File: src/rtl/axil_bridge_pkg.sv
// Shared types for the AXI-Lite to simple-bus bridge.
// FSM states, response codes and arbitration grant encoding.
package axil_bridge_pkg;

    typedef enum logic [2:0] {
        ST_IDLE,
        ST_BUS_WR,
        ST_BUS_RD,
        ST_WR_RESP,
        ST_RD_RESP
    } state_t;

    typedef enum logic {
        GNT_READ,
        GNT_WRITE
    } grant_t;

    localparam logic [1:0] RESP_OKAY   = 2'b00;
    localparam logic [1:0] RESP_SLVERR = 2'b10;

endpackage

File: src/rtl/axil_hold_reg.sv
// One-entry valid/ready capture register.
// Loads on handshake, empties on clr_i; ready is low while in reset.
module axil_hold_reg #(
    parameter int WIDTH = 8
) (
    input  logic             clk_i,
    input  logic             rst_ni,
    input  logic             valid_i,
    output logic             ready_o,
    input  logic [WIDTH-1:0] data_i,
    input  logic             clr_i,
    output logic             full_o,
    output logic [WIDTH-1:0] data_o
);

    logic             full_q;
    logic [WIDTH-1:0] data_q;

    assign ready_o = rst_ni & ~full_q;
    assign full_o  = full_q;
    assign data_o  = data_q;

    // Capture on handshake, release when the owning response completes
    always_ff @(posedge clk_i) begin
        if (!rst_ni) begin
            full_q <= 1'b0;
            data_q <= '0;
        end else if (clr_i) begin
            full_q <= 1'b0;
        end else if (valid_i && ready_o) begin
            full_q <= 1'b1;
            data_q <= data_i;
        end
    end

endmodule

File: src/rtl/axil_to_simple_bus_bridge.sv
// AXI-Lite responder driving the single-outstanding simple bus.
// Buffers AW/W/AR independently, arbitrates, and times out slow slaves.
module axil_to_simple_bus_bridge
    import axil_bridge_pkg::*;
#(
    parameter int C_S_AXI_DATA_WIDTH = 32,
    parameter int C_S_AXI_ADDR_WIDTH = 12,
    parameter int TIMEOUT_CYCLES     = 256
) (
    input  logic                          clk_i,
    input  logic                          rst_ni,
    input  logic [C_S_AXI_ADDR_WIDTH-1:0] s_axi_awaddr,
    input  logic [2:0]                    s_axi_awprot,
    input  logic                          s_axi_awvalid,
    output logic                          s_axi_awready,
    input  logic [31:0]                   s_axi_wdata,
    input  logic [3:0]                    s_axi_wstrb,
    input  logic                          s_axi_wvalid,
    output logic                          s_axi_wready,
    output logic [1:0]                    s_axi_bresp,
    output logic                          s_axi_bvalid,
    input  logic                          s_axi_bready,
    input  logic [C_S_AXI_ADDR_WIDTH-1:0] s_axi_araddr,
    input  logic [2:0]                    s_axi_arprot,
    input  logic                          s_axi_arvalid,
    output logic                          s_axi_arready,
    output logic [31:0]                   s_axi_rdata,
    output logic [1:0]                    s_axi_rresp,
    output logic                          s_axi_rvalid,
    input  logic                          s_axi_rready,
    output logic                          stb_o,
    output logic [C_S_AXI_ADDR_WIDTH-3:0] adr_o,
    output logic [3:0]                    byte_sel_o,
    output logic                          we_o,
    output logic [31:0]                   dat_o,
    input  logic [31:0]                   dat_i,
    input  logic                          ack_i
);

    localparam int AW = C_S_AXI_ADDR_WIDTH;
    localparam int CW = (TIMEOUT_CYCLES > 1) ? $clog2(TIMEOUT_CYCLES) : 1;
    localparam logic [CW-1:0] TO_LAST =
        CW'((TIMEOUT_CYCLES > 0) ? TIMEOUT_CYCLES - 1 : 0);
    localparam bit TO_EN = (TIMEOUT_CYCLES != 0);

    state_t        state;
    grant_t        last_grant;
    logic [CW-1:0] to_cnt;

    logic          aw_full;
    logic          w_full;
    logic          ar_full;
    logic [AW-1:0] aw_addr;
    logic [AW-1:0] ar_addr;
    logic [31:0]   w_data;
    logic [3:0]    w_strb;
    logic          wr_clr;
    logic          rd_clr;
    logic          wr_rdy;
    logic          rd_rdy;
    logic          timed_out;
    logic          unused_ok;

    assign wr_clr    = s_axi_bvalid & s_axi_bready;
    assign rd_clr    = s_axi_rvalid & s_axi_rready;
    assign wr_rdy    = aw_full & w_full;
    assign rd_rdy    = ar_full;
    assign timed_out = TO_EN && (to_cnt == TO_LAST);
    assign unused_ok = ^{s_axi_awprot, s_axi_arprot,
                         aw_addr[1:0], ar_addr[1:0]};

    axil_hold_reg #(.WIDTH(AW)) u_aw (
        .clk_i   (clk_i),
        .rst_ni  (rst_ni),
        .valid_i (s_axi_awvalid),
        .ready_o (s_axi_awready),
        .data_i  (s_axi_awaddr),
        .clr_i   (wr_clr),
        .full_o  (aw_full),
        .data_o  (aw_addr)
    );

    axil_hold_reg #(.WIDTH(36)) u_w (
        .clk_i   (clk_i),
        .rst_ni  (rst_ni),
        .valid_i (s_axi_wvalid),
        .ready_o (s_axi_wready),
        .data_i  ({s_axi_wstrb, s_axi_wdata}),
        .clr_i   (wr_clr),
        .full_o  (w_full),
        .data_o  ({w_strb, w_data})
    );

    axil_hold_reg #(.WIDTH(AW)) u_ar (
        .clk_i   (clk_i),
        .rst_ni  (rst_ni),
        .valid_i (s_axi_arvalid),
        .ready_o (s_axi_arready),
        .data_i  (s_axi_araddr),
        .clr_i   (rd_clr),
        .full_o  (ar_full),
        .data_o  (ar_addr)
    );

    // Transaction FSM: arbitrate, run one bus cycle, hold the response
    always_ff @(posedge clk_i) begin
        if (!rst_ni) begin
            state        <= ST_IDLE;
            last_grant   <= GNT_READ;
            to_cnt       <= '0;
            stb_o        <= 1'b0;
            we_o         <= 1'b0;
            adr_o        <= '0;
            byte_sel_o   <= '0;
            dat_o        <= '0;
            s_axi_bvalid <= 1'b0;
            s_axi_bresp  <= RESP_OKAY;
            s_axi_rvalid <= 1'b0;
            s_axi_rresp  <= RESP_OKAY;
            s_axi_rdata  <= '0;
        end else begin
            unique case (state)
                ST_IDLE: begin
                    if (wr_rdy && (!rd_rdy || last_grant == GNT_READ)) begin
                        if (rd_rdy) last_grant <= GNT_WRITE;
                        state      <= ST_BUS_WR;
                        to_cnt     <= '0;
                        stb_o      <= 1'b1;
                        we_o       <= 1'b1;
                        adr_o      <= aw_addr[AW-1:2];
                        byte_sel_o <= w_strb;
                        dat_o      <= w_data;
                    end else if (rd_rdy) begin
                        if (wr_rdy) last_grant <= GNT_READ;
                        state      <= ST_BUS_RD;
                        to_cnt     <= '0;
                        stb_o      <= 1'b1;
                        we_o       <= 1'b0;
                        adr_o      <= ar_addr[AW-1:2];
                        byte_sel_o <= 4'hF;
                        dat_o      <= w_data;
                    end
                end
                ST_BUS_WR, ST_BUS_RD: begin
                    if (ack_i || timed_out) begin
                        stb_o <= 1'b0;
                        we_o  <= 1'b0;
                        if (state == ST_BUS_WR) begin
                            state        <= ST_WR_RESP;
                            s_axi_bvalid <= 1'b1;
                            s_axi_bresp  <= ack_i ? RESP_OKAY : RESP_SLVERR;
                        end else begin
                            state        <= ST_RD_RESP;
                            s_axi_rvalid <= 1'b1;
                            s_axi_rresp  <= ack_i ? RESP_OKAY : RESP_SLVERR;
                            s_axi_rdata  <= ack_i ? dat_i : 32'h0;
                        end
                    end else begin
                        to_cnt <= to_cnt + 1'b1;
                    end
                end
                ST_WR_RESP: begin
                    if (s_axi_bready) begin
                        s_axi_bvalid <= 1'b0;
                        state        <= ST_IDLE;
                    end
                end
                ST_RD_RESP: begin
                    if (s_axi_rready) begin
                        s_axi_rvalid <= 1'b0;
                        state        <= ST_IDLE;
                    end
                end
                default: state <= ST_IDLE;
            endcase
        end
    end

endmodule
File: config.mk
export PLATFORM = asap7
export DESIGN_NAME = axil_to_simple_bus_bridge
export DESIGN_NICKNAME = d
export VERILOG_FILES = /design/src/rtl/axil_bridge_pkg.sv /design/src/rtl/axil_hold_reg.sv /design/src/rtl/axil_to_simple_bus_bridge.sv
export SDC_FILE = /design/constraint.sdc
export NUM_CORES = 1
export LEC_CHECK = 0
export ABC_CLOCK_PERIOD_IN_PS = 214
export BUFFER_PORTS_ARGS = -buffer_cell BUFx2_ASAP7_75t_R
export CAP_MARGIN = 25
export CORE_MARGIN = 0.75
export CORE_UTILIZATION = 50
export CORNER = BC
export CTS_CLUSTER_DIAMETER = 25
export CTS_CLUSTER_SIZE = 25
export DETAILED_ROUTE_END_ITERATION = 8
export GPL_ROUTABILITY_DRIVEN = 0
export GPL_TIMING_DRIVEN = 0
export PLACE_DENSITY = 0.77
export SLEW_MARGIN = 40
export SYNTH_ARGS = -nofsm -noshare
export SYNTH_HDL_FRONTEND = slang
export SYNTH_SLANG_ARGS = --single-unit
export TNS_END_PERCENT = 5
File: constraint.sdc
# times in ps, capacitances in fF
create_clock -name clk_i -period 214 [get_ports clk_i]
set_input_delay 21.4 -clock clk_i [delete_from_list [all_inputs] [get_ports clk_i]]
set_output_delay 21.4 -clock clk_i [all_outputs]
set_load 1 [all_outputs]
==> results by group, run 1 <==
Logic synthesis
  • Post-Syn Instances: 732
  • Most common cell in the netlist: DFFHQNx1
  • Yosys top cell by area: DFFHQNx1
  • Post-synthesis adder-cell area fraction: 0%
  • Synth Register Bits: 155
  • Post-synthesis sequential area ratio: 48.4%
  • Top post-synthesis cells by area: DFFHQNx1 (48%), AO21x1 (8.4%), INVx1 (7.1%), OA211x2 (6.3%), AND3x1 (5.9%)
  • Top cell type's share of synthesized area: 48.4%
  • Main combinational cell family by area after synthesis: compound AO/OA/AOI/OAI gates
  • Most instantiated cells after synthesis: DFFHQNx1 (155), INVx1 (152), AO21x1 (90)
  • Compound-Gate Fraction of Synth Area: between 20% and 30%
  • Cell area after synthesis: between 90 and 100 um2
  • Ys async rst share: 0%
  • XOR/XNOR share of the synthesized area: 0.516%
  • Count of cell types in the netlist: 32
  • Mean Syn Cell Area: 0.127 um2
  • Synth Flop Type: DFFHQNx1
  • Simple-gate area share of the yosys netlist: ~16%
  • Synthesis warning total: 1

Cells and area
  • Fin area: 133 um2
  • Fill count: 887
  • # nets final: around 1300
  • Share of cells above drive strength 1: 52.8%
  • Ant diodes: 0
  • Synth-to-Final Area Change: 42.5%

Die
  • Die Y: between 15 and 20 um
  • Die W: 15.2 um
  • IO Pins: 195
  • Cell Rows: 50
  • Initial Utilization: about 51%
  • Die area: 230 um2
  • Core Region: 184 um2

Power
  • VDD IR-drop max: 9.29 mV
  • Total power: 3.58 mW
  • Pwr dens: 26900 nW/um2
  • Lkg Pwr: 82.8 nW

Clock network
  • Worst-skew pair later-pin latency: 62 ps
  • TritonCTS clock tree: done
  • Clk root buf: BUFx4
  • CTS Sinks: 155
  • Max clock buf depth: 2
  • CTS clk-pin slew, worst paths: about 12 ps
  • H-tree levels: 4
  • Number of CTS-inserted buffers: 17

STA
  • Fin crit period: 208 ps
  • RSZ-0062 raised after global routing: yes
  • Fin crit share: 97.1%
  • Clock Skews: 3.51 ps
  • Setup violators final: 0
  • Max Fclk: between 4000 and 5000 MHz
  • Worst-margin pin slew: 68.1 ps
  • Pins over their slew limit: 0
  • Setup TNS: 0 ps
  • Final Worst Setup Slack: 6.13 ps
  • Slew HR: 78.7%
  • Final Hold Fails: 0

Detailed routing
  • Vias: 8375
  • DRC: 0
  • ANT nets after route: 0
  • Initial drt markers: around 140
  • Via/cell ratio: 6.47
  • Average routed wire per standard cell: 1.77 um
  • Pre-antenna DRT Iters: 4
  • Total length of routed wires: about 2.3 mm

GRT
  • Vias in the first global route: between 7000 and 8000
  • Remaining Overflow, GRT: 0
  • First-pass GRT wire length: 3.53 mm
  • Largest net degree at the start of global routing: 17
  • Total track usage: 11.8%

Job
  • Max Cap Viol: 0

Critical path
  • Crit-path max cell delay: ~45 ps
  • Cell-by-cell listing of the critical path: OR5x1 -> OAI21x1 -> NAND2x2 -> BUFx3 -> AO32x1 -> AND2x2
  • Critical-path top delay cell: DFFHQNx1
  • CP Max Fanout: 10
  • Worst Path Required: 270 ps
  • CP Capture Type: flip-flop
  • Crit Path Class: flip-flop to flip-flop
  • Startpoint types: flip-flop
  • Worst EP arrival: 264 ps

Place
  • Dpl ws: -3.36 ps
  • Placed Area: 109 um2
  • I/O Buffers: roughly 180
  • Dpl hpwl: 1.40 mm

Min path
  • Hold Crit Class: input pin to flip-flop

Run status
  • Status: finished clean
==> sequential cells by signal, summed over array words and instances (netlist names), 3 cells and up <==
signal,count
s_axi_rdata,32
adr_o,10
u_aw.data_o,10
dat_o,32
byte_sel_o,4
u_ar.data_o,10
to_cnt,8
state,3
u_w.data_o,36
==> metrics by stage <==
step	util (%)	std cells	hold WS [ps]
6_report	72.4	1294	3.30
5_1_grt	72.4	1294	1.33
4_1_cts	70.9	1258	-13.6
3_5_place_dp	59.6	1014	36.9
3_3_place_gp	59.6	1014	36.7
2_1_floorplan	-	733	25.0
==> power breakdown <==
group,switching [mW],leakage [nW],internal [mW]
sequential,0.0540,25.2,1.35
clock,0.417,4.85,0.646
combinational,0.532,52.8,0.583
total,1.00,82.8,2.58
==> layout by cell type, fill, tap and decap left out, types with 3 or more instances in the layout <==
cell type  synthesis  routed
AND4x1             7       7
INVx3              0       4
AND3x1            63      63
OR4x1              3       3
NOR2x1             4       4
BUFx2             51     481
AOI211x1          12      12
INVx1            152     152
AND2x2            37      37
BUFx12             0       3
BUFx3              6      11
OR3x1             13      13
DFFHQNx1         155     155
OA21x2            14      14
OA211x2           50      50
OAI21x1            5       5
BUFx10             0      16
AO32x1            32      32
NAND2x1           17      17
AO21x1            90      90
NAND3x1            3       3
==> critical path: cells and delay by family, from the launching register on <==
kind / cells / cell delay [ps]
and+or+nand+nor: 3 / 72
buffers and inverters: 1 / 23
DFF: 1 / 45
AOI/OAI and AO/OA: 2 / 60
==> kinds of logic (layout without fill, tap and decap cells) <==
kind of cell / after synthesis / after routing
xor gates and xnor gates: 3 / 3
buffers and inverters: 211 / 672
other: 1 / 2
and+or+nand+nor: 156 / 156
DFF: 155 / 155
AOI/OAI and AO/OA: 206 / 206
==> final timing paths <==
| path | start | end | slack [ps] | cells after the start |
|---|---|---|---|---|
| setup / recovery | to_cnt[5]$_SDFFE_PN0P_ | s_axi_rdata[18]$_SDFFE_PN0P_ | 6 | 6 |
| hold / removal | s_axi_wvalid | u_w.full_o$_SDFFE_PP0P_ | 3 | 4 |
| setup reg to reg | to_cnt[5]$_SDFFE_PN0P_ | s_axi_rdata[18]$_SDFFE_PN0P_ | 6 | 6 |
| hold reg to reg | adr_o[5]$_SDFFE_PN0P_ | adr_o[5]$_SDFFE_PN0P_ | 41 | 1 |
==> per-layer routing <==
layer	routed length [um]	part of all wire [%]	global-route usage [%]	vias to the layer above
M5	86	3.8	3.47	0
M7	0	0	0	-
M2	802	35	25.1	4361
M6	0	0	0	0
M4	213	9.3	3.26	132
M3	1180	52	25.5	549
M1	-	-	-	3333
==> cell type report <==
cell class                 count  area, um2  area share [%]
clock inverter                 4      0.292           0.219
buffer                        58       4.40            3.31
timing repair buffer         430       31.4            23.6
tap                          100       2.92            2.19
tie                            2     0.0875          0.0658
sequential                   155       45.2            34.0
multi-input combinational    365       37.0            27.8
inverter                     153       6.71            5.04
clock buffer                  27       4.99            3.75
==> timing repair <==
item                                    4_1_cts  5_1_grt
setup buffers                                 2        2
hold buffers                                211       34
endpoints found under the setup margin        4        7
resized for setup                             0        1
hold endpoints to repair                     95       20
pin swaps                                     1        1
cloned                                        0        0
Power figures use the tool's default switching activity.
==> run 2: changes to the inputs <==
- CELL_PAD_IN_SITES_DETAIL_PLACEMENT: unset -> 0
- CELL_PAD_IN_SITES_GLOBAL_PLACEMENT: unset -> 1
- CORE_UTILIZATION: 50 -> 41
- PLACE_DENSITY: 0.77 -> unset
- PLACE_DENSITY_LB_ADDON: unset -> 0.1
==> results by group, run 2 (synthesis gave the netlist of run 1 again) <==
Run status
  • Status: finished clean (unchanged)

Detailed routing
  • Vias: 8014 (was 8375)
  • Initial drt markers: 93 (was 136)
  • DRC: 0 (unchanged)
  • Total length of routed wires: 2.23 mm (was 2.29 mm)
  • ANT nets after route: 0 (unchanged)
  • Via/cell ratio: 6.16 (was 6.47)
  • Average routed wire per standard cell: 1.71 um (was 1.77 um)
  • Pre-antenna DRT Iters: 3 (was 4)

STA
  • Max Fclk: 4760 MHz (was 4810 MHz)
  • RSZ-0062 raised after global routing: yes (unchanged)
  • Pins over their slew limit: 0 (unchanged)
  • Final Hold Fails: 0 (unchanged)
  • Fin crit share: 98.2% (was 97.1%)
  • Clock Skews: 4.11 ps (was 3.51 ps)
  • Final Worst Setup Slack: 3.83 ps (was 6.13 ps)
  • Fin crit period: 210 ps (was 208 ps)
  • Setup violators final: 0 (unchanged)
  • Slew HR: 78.3% (was 78.7%)
  • Worst-margin pin slew: 69.6 ps (was 68.1 ps)

Critical path
  • Crit Path Class: flip-flop to flip-flop (unchanged)
  • Worst Path Required: 272 ps (was 270 ps)
  • CP Max Fanout: 9 (was 10)
  • Startpoint types: flip-flop (unchanged)
  • CP Capture Type: flip-flop (unchanged)
  • Reg-to-reg startpoint: to_cnt[5]$_SDFFE_PN0P_ (unchanged)
  • Worst EP arrival: 269 ps (was 264 ps)
  • Worst Setup SP: to_cnt[5]$_SDFFE_PN0P_ (unchanged)
  • Reg2reg setup slack: 4 ps (was 6 ps)

Die
  • Die area: 275 um2 (was 230 um2)
  • Core Region: 224 um2 (was 184 um2)
  • IO Pins: 195 (unchanged)
  • Die Y: 16.6 um (was 15.2 um)
  • Cell Rows: 55 (was 50)
  • Die W: 16.6 um (was 15.2 um)
  • Initial Utilization: 41.7% (was 50.8%)

Clock network
  • Number of CTS-inserted buffers: 17 (unchanged)
  • H-tree levels: 4 (unchanged)
  • Worst-skew pair later-pin latency: 63 ps (was 62 ps)
  • CTS Sinks: 155 (unchanged)
  • TritonCTS clock tree: done (unchanged)
  • CTS clk-pin slew, worst paths: 12 ps (about the same)
  • Max clock buf depth: 2 (unchanged)
  • Clk root buf: BUFx4 (unchanged)

Cells and area
  • Final non-filler cell total: 1302 (was 1294)
  • Ant diodes: 0 (unchanged)
  • Register area: 45.2 um2 (unchanged)
  • Most frequent cells in the layout: BUFx2 (476), DFFHQNx1 (155), INVx1 (152), AO21x1 (90), AND3x1 (63) (was BUFx2 (481), DFFHQNx1 (155), INVx1 (152), AO21x1 (90), AND3x1 (63))
  • Most common cell after layout, fill and taps aside: BUFx2 (unchanged)
  • Largest register FFs: 36 (unchanged)
  • Synth-to-Final Area Change: 44.2% (was 42.5%)
  • Fin area: 135 um2 (was 133 um2)
  • Multi-input gate area: 37.0 um2 (unchanged)
  • # nets final: 1285 (was 1288)
  • Fill count: 1257 (was 887)
  • Share of cells above drive strength 1: 52.8% (about the same)

Job
  • Max Cap Viol: 0 (unchanged)

GRT
  • Vias in the first global route: 7821 (was 7832)
  • First-pass GRT wire length: 3.52 mm (was 3.53 mm)
  • Total track usage: 9.72% (was 11.8%)
  • Largest net degree at the start of global routing: 17 (unchanged)
  • Remaining Overflow, GRT: 0 (unchanged)

Min path
  • Worst Min Path Start: s_axi_wvalid (unchanged)
  • Hold Crit Class: input pin to flip-flop (unchanged)

Power
  • Pwr dens: 27500 nW/um2 (was 26900 nW/um2)
  • VDD IR-drop max: 9.11 mV (was 9.29 mV)
  • Lkg Pwr: 83.7 nW (was 82.8 nW)

Place
  • I/O Buffers: 181 (unchanged)
  • Placed Area: 110 um2 (was 109 um2)
  • Placed Cells: 1024 (was 1014)
  • Dpl ws: -6.05 ps (was -3.36 ps)
  • Dpl hpwl: 1.54 mm (was 1.40 mm)
[run 2: through the flow]
| step | TNS (ps) | hold WS, ps | power, mW | utilization, % |
|---|---|---|---|---|
| CTS | 0 | -14.5 | 3.70 | 59.1 |
| floorplan | 0 | 25.0 | 2.17 | - |
| global placement | -9.77 | 36.8 | 2.42 | 49.1 |
| finish | 0 | 4.19 | 3.70 | 60.1 |
| global route | -2.05 | 1.60 | 3.81 | 60.1 |
| detailed placement | -21.6 | 36.9 | 2.43 | 49.1 |
[run 2: worst paths after layout]
check                                               end  cells after the start
worst max-delay path              state[1]$_SDFFE_PN0P_                      5
worst min-delay path            u_w.full_o$_SDFFE_PP0P_                      4
worst max register to register    state[1]$_SDFFE_PN0P_                      5
worst min register to register    adr_o[2]$_SDFFE_PN0P_                      1
[run 2: worst max-delay path: stages, from the launching register on]
cell,delay (ps)
DFFHQNx1,45
OR5x1,41
OAI21x1,37
NOR3x2,32
OR3x1,25
OA211x2,25
[run 2: per-layer routing]
metal  share of wire (%)  routed length, um  vias up  track usage, %
M7                     0                  0        -               0
M6                     0                  0        0               0
M5                   3.1                 69        0            2.93
M4                   7.7                172      103            2.64
M3                    49               1100      419            20.0
M2                    40                889     4164            21.6
M1                     -                  -     3328               -
[run 2: report_power, final]
part / internal, mW / switching, mW / leakage [nW]
sequential: 1.35 / 0.0528 / 25.2
combinational: 0.585 / 0.528 / 52.8
clock: 0.701 / 0.485 / 5.70
total: 2.63 / 1.07 / 83.7
[run 2: layout make-up]
| class | count | share of cell area (%) |
|---|---|---|
| sequential | 155 | 33.6 |
| multi-input combinational | 365 | 27.5 |
| timing repair buffer | 427 | 23.3 |
| inverter | 153 | 4.99 |
| clock buffer | 22 | 3.71 |
| buffer | 58 | 3.27 |
| tap | 110 | 2.38 |
| clock inverter | 10 | 1.25 |
| tie | 2 | 0.0650 |
[run 2: repair_timing]
item | CTS | global route
endpoints found under the setup margin | 4 | 9
endpoints found under the hold margin | 95 | 18
hold buffers | 213 | 31
setup buffers | 2 | 0
pin swaps | 1 | 2
gates resized for setup | 0 | 1
cloned | 0 | 0
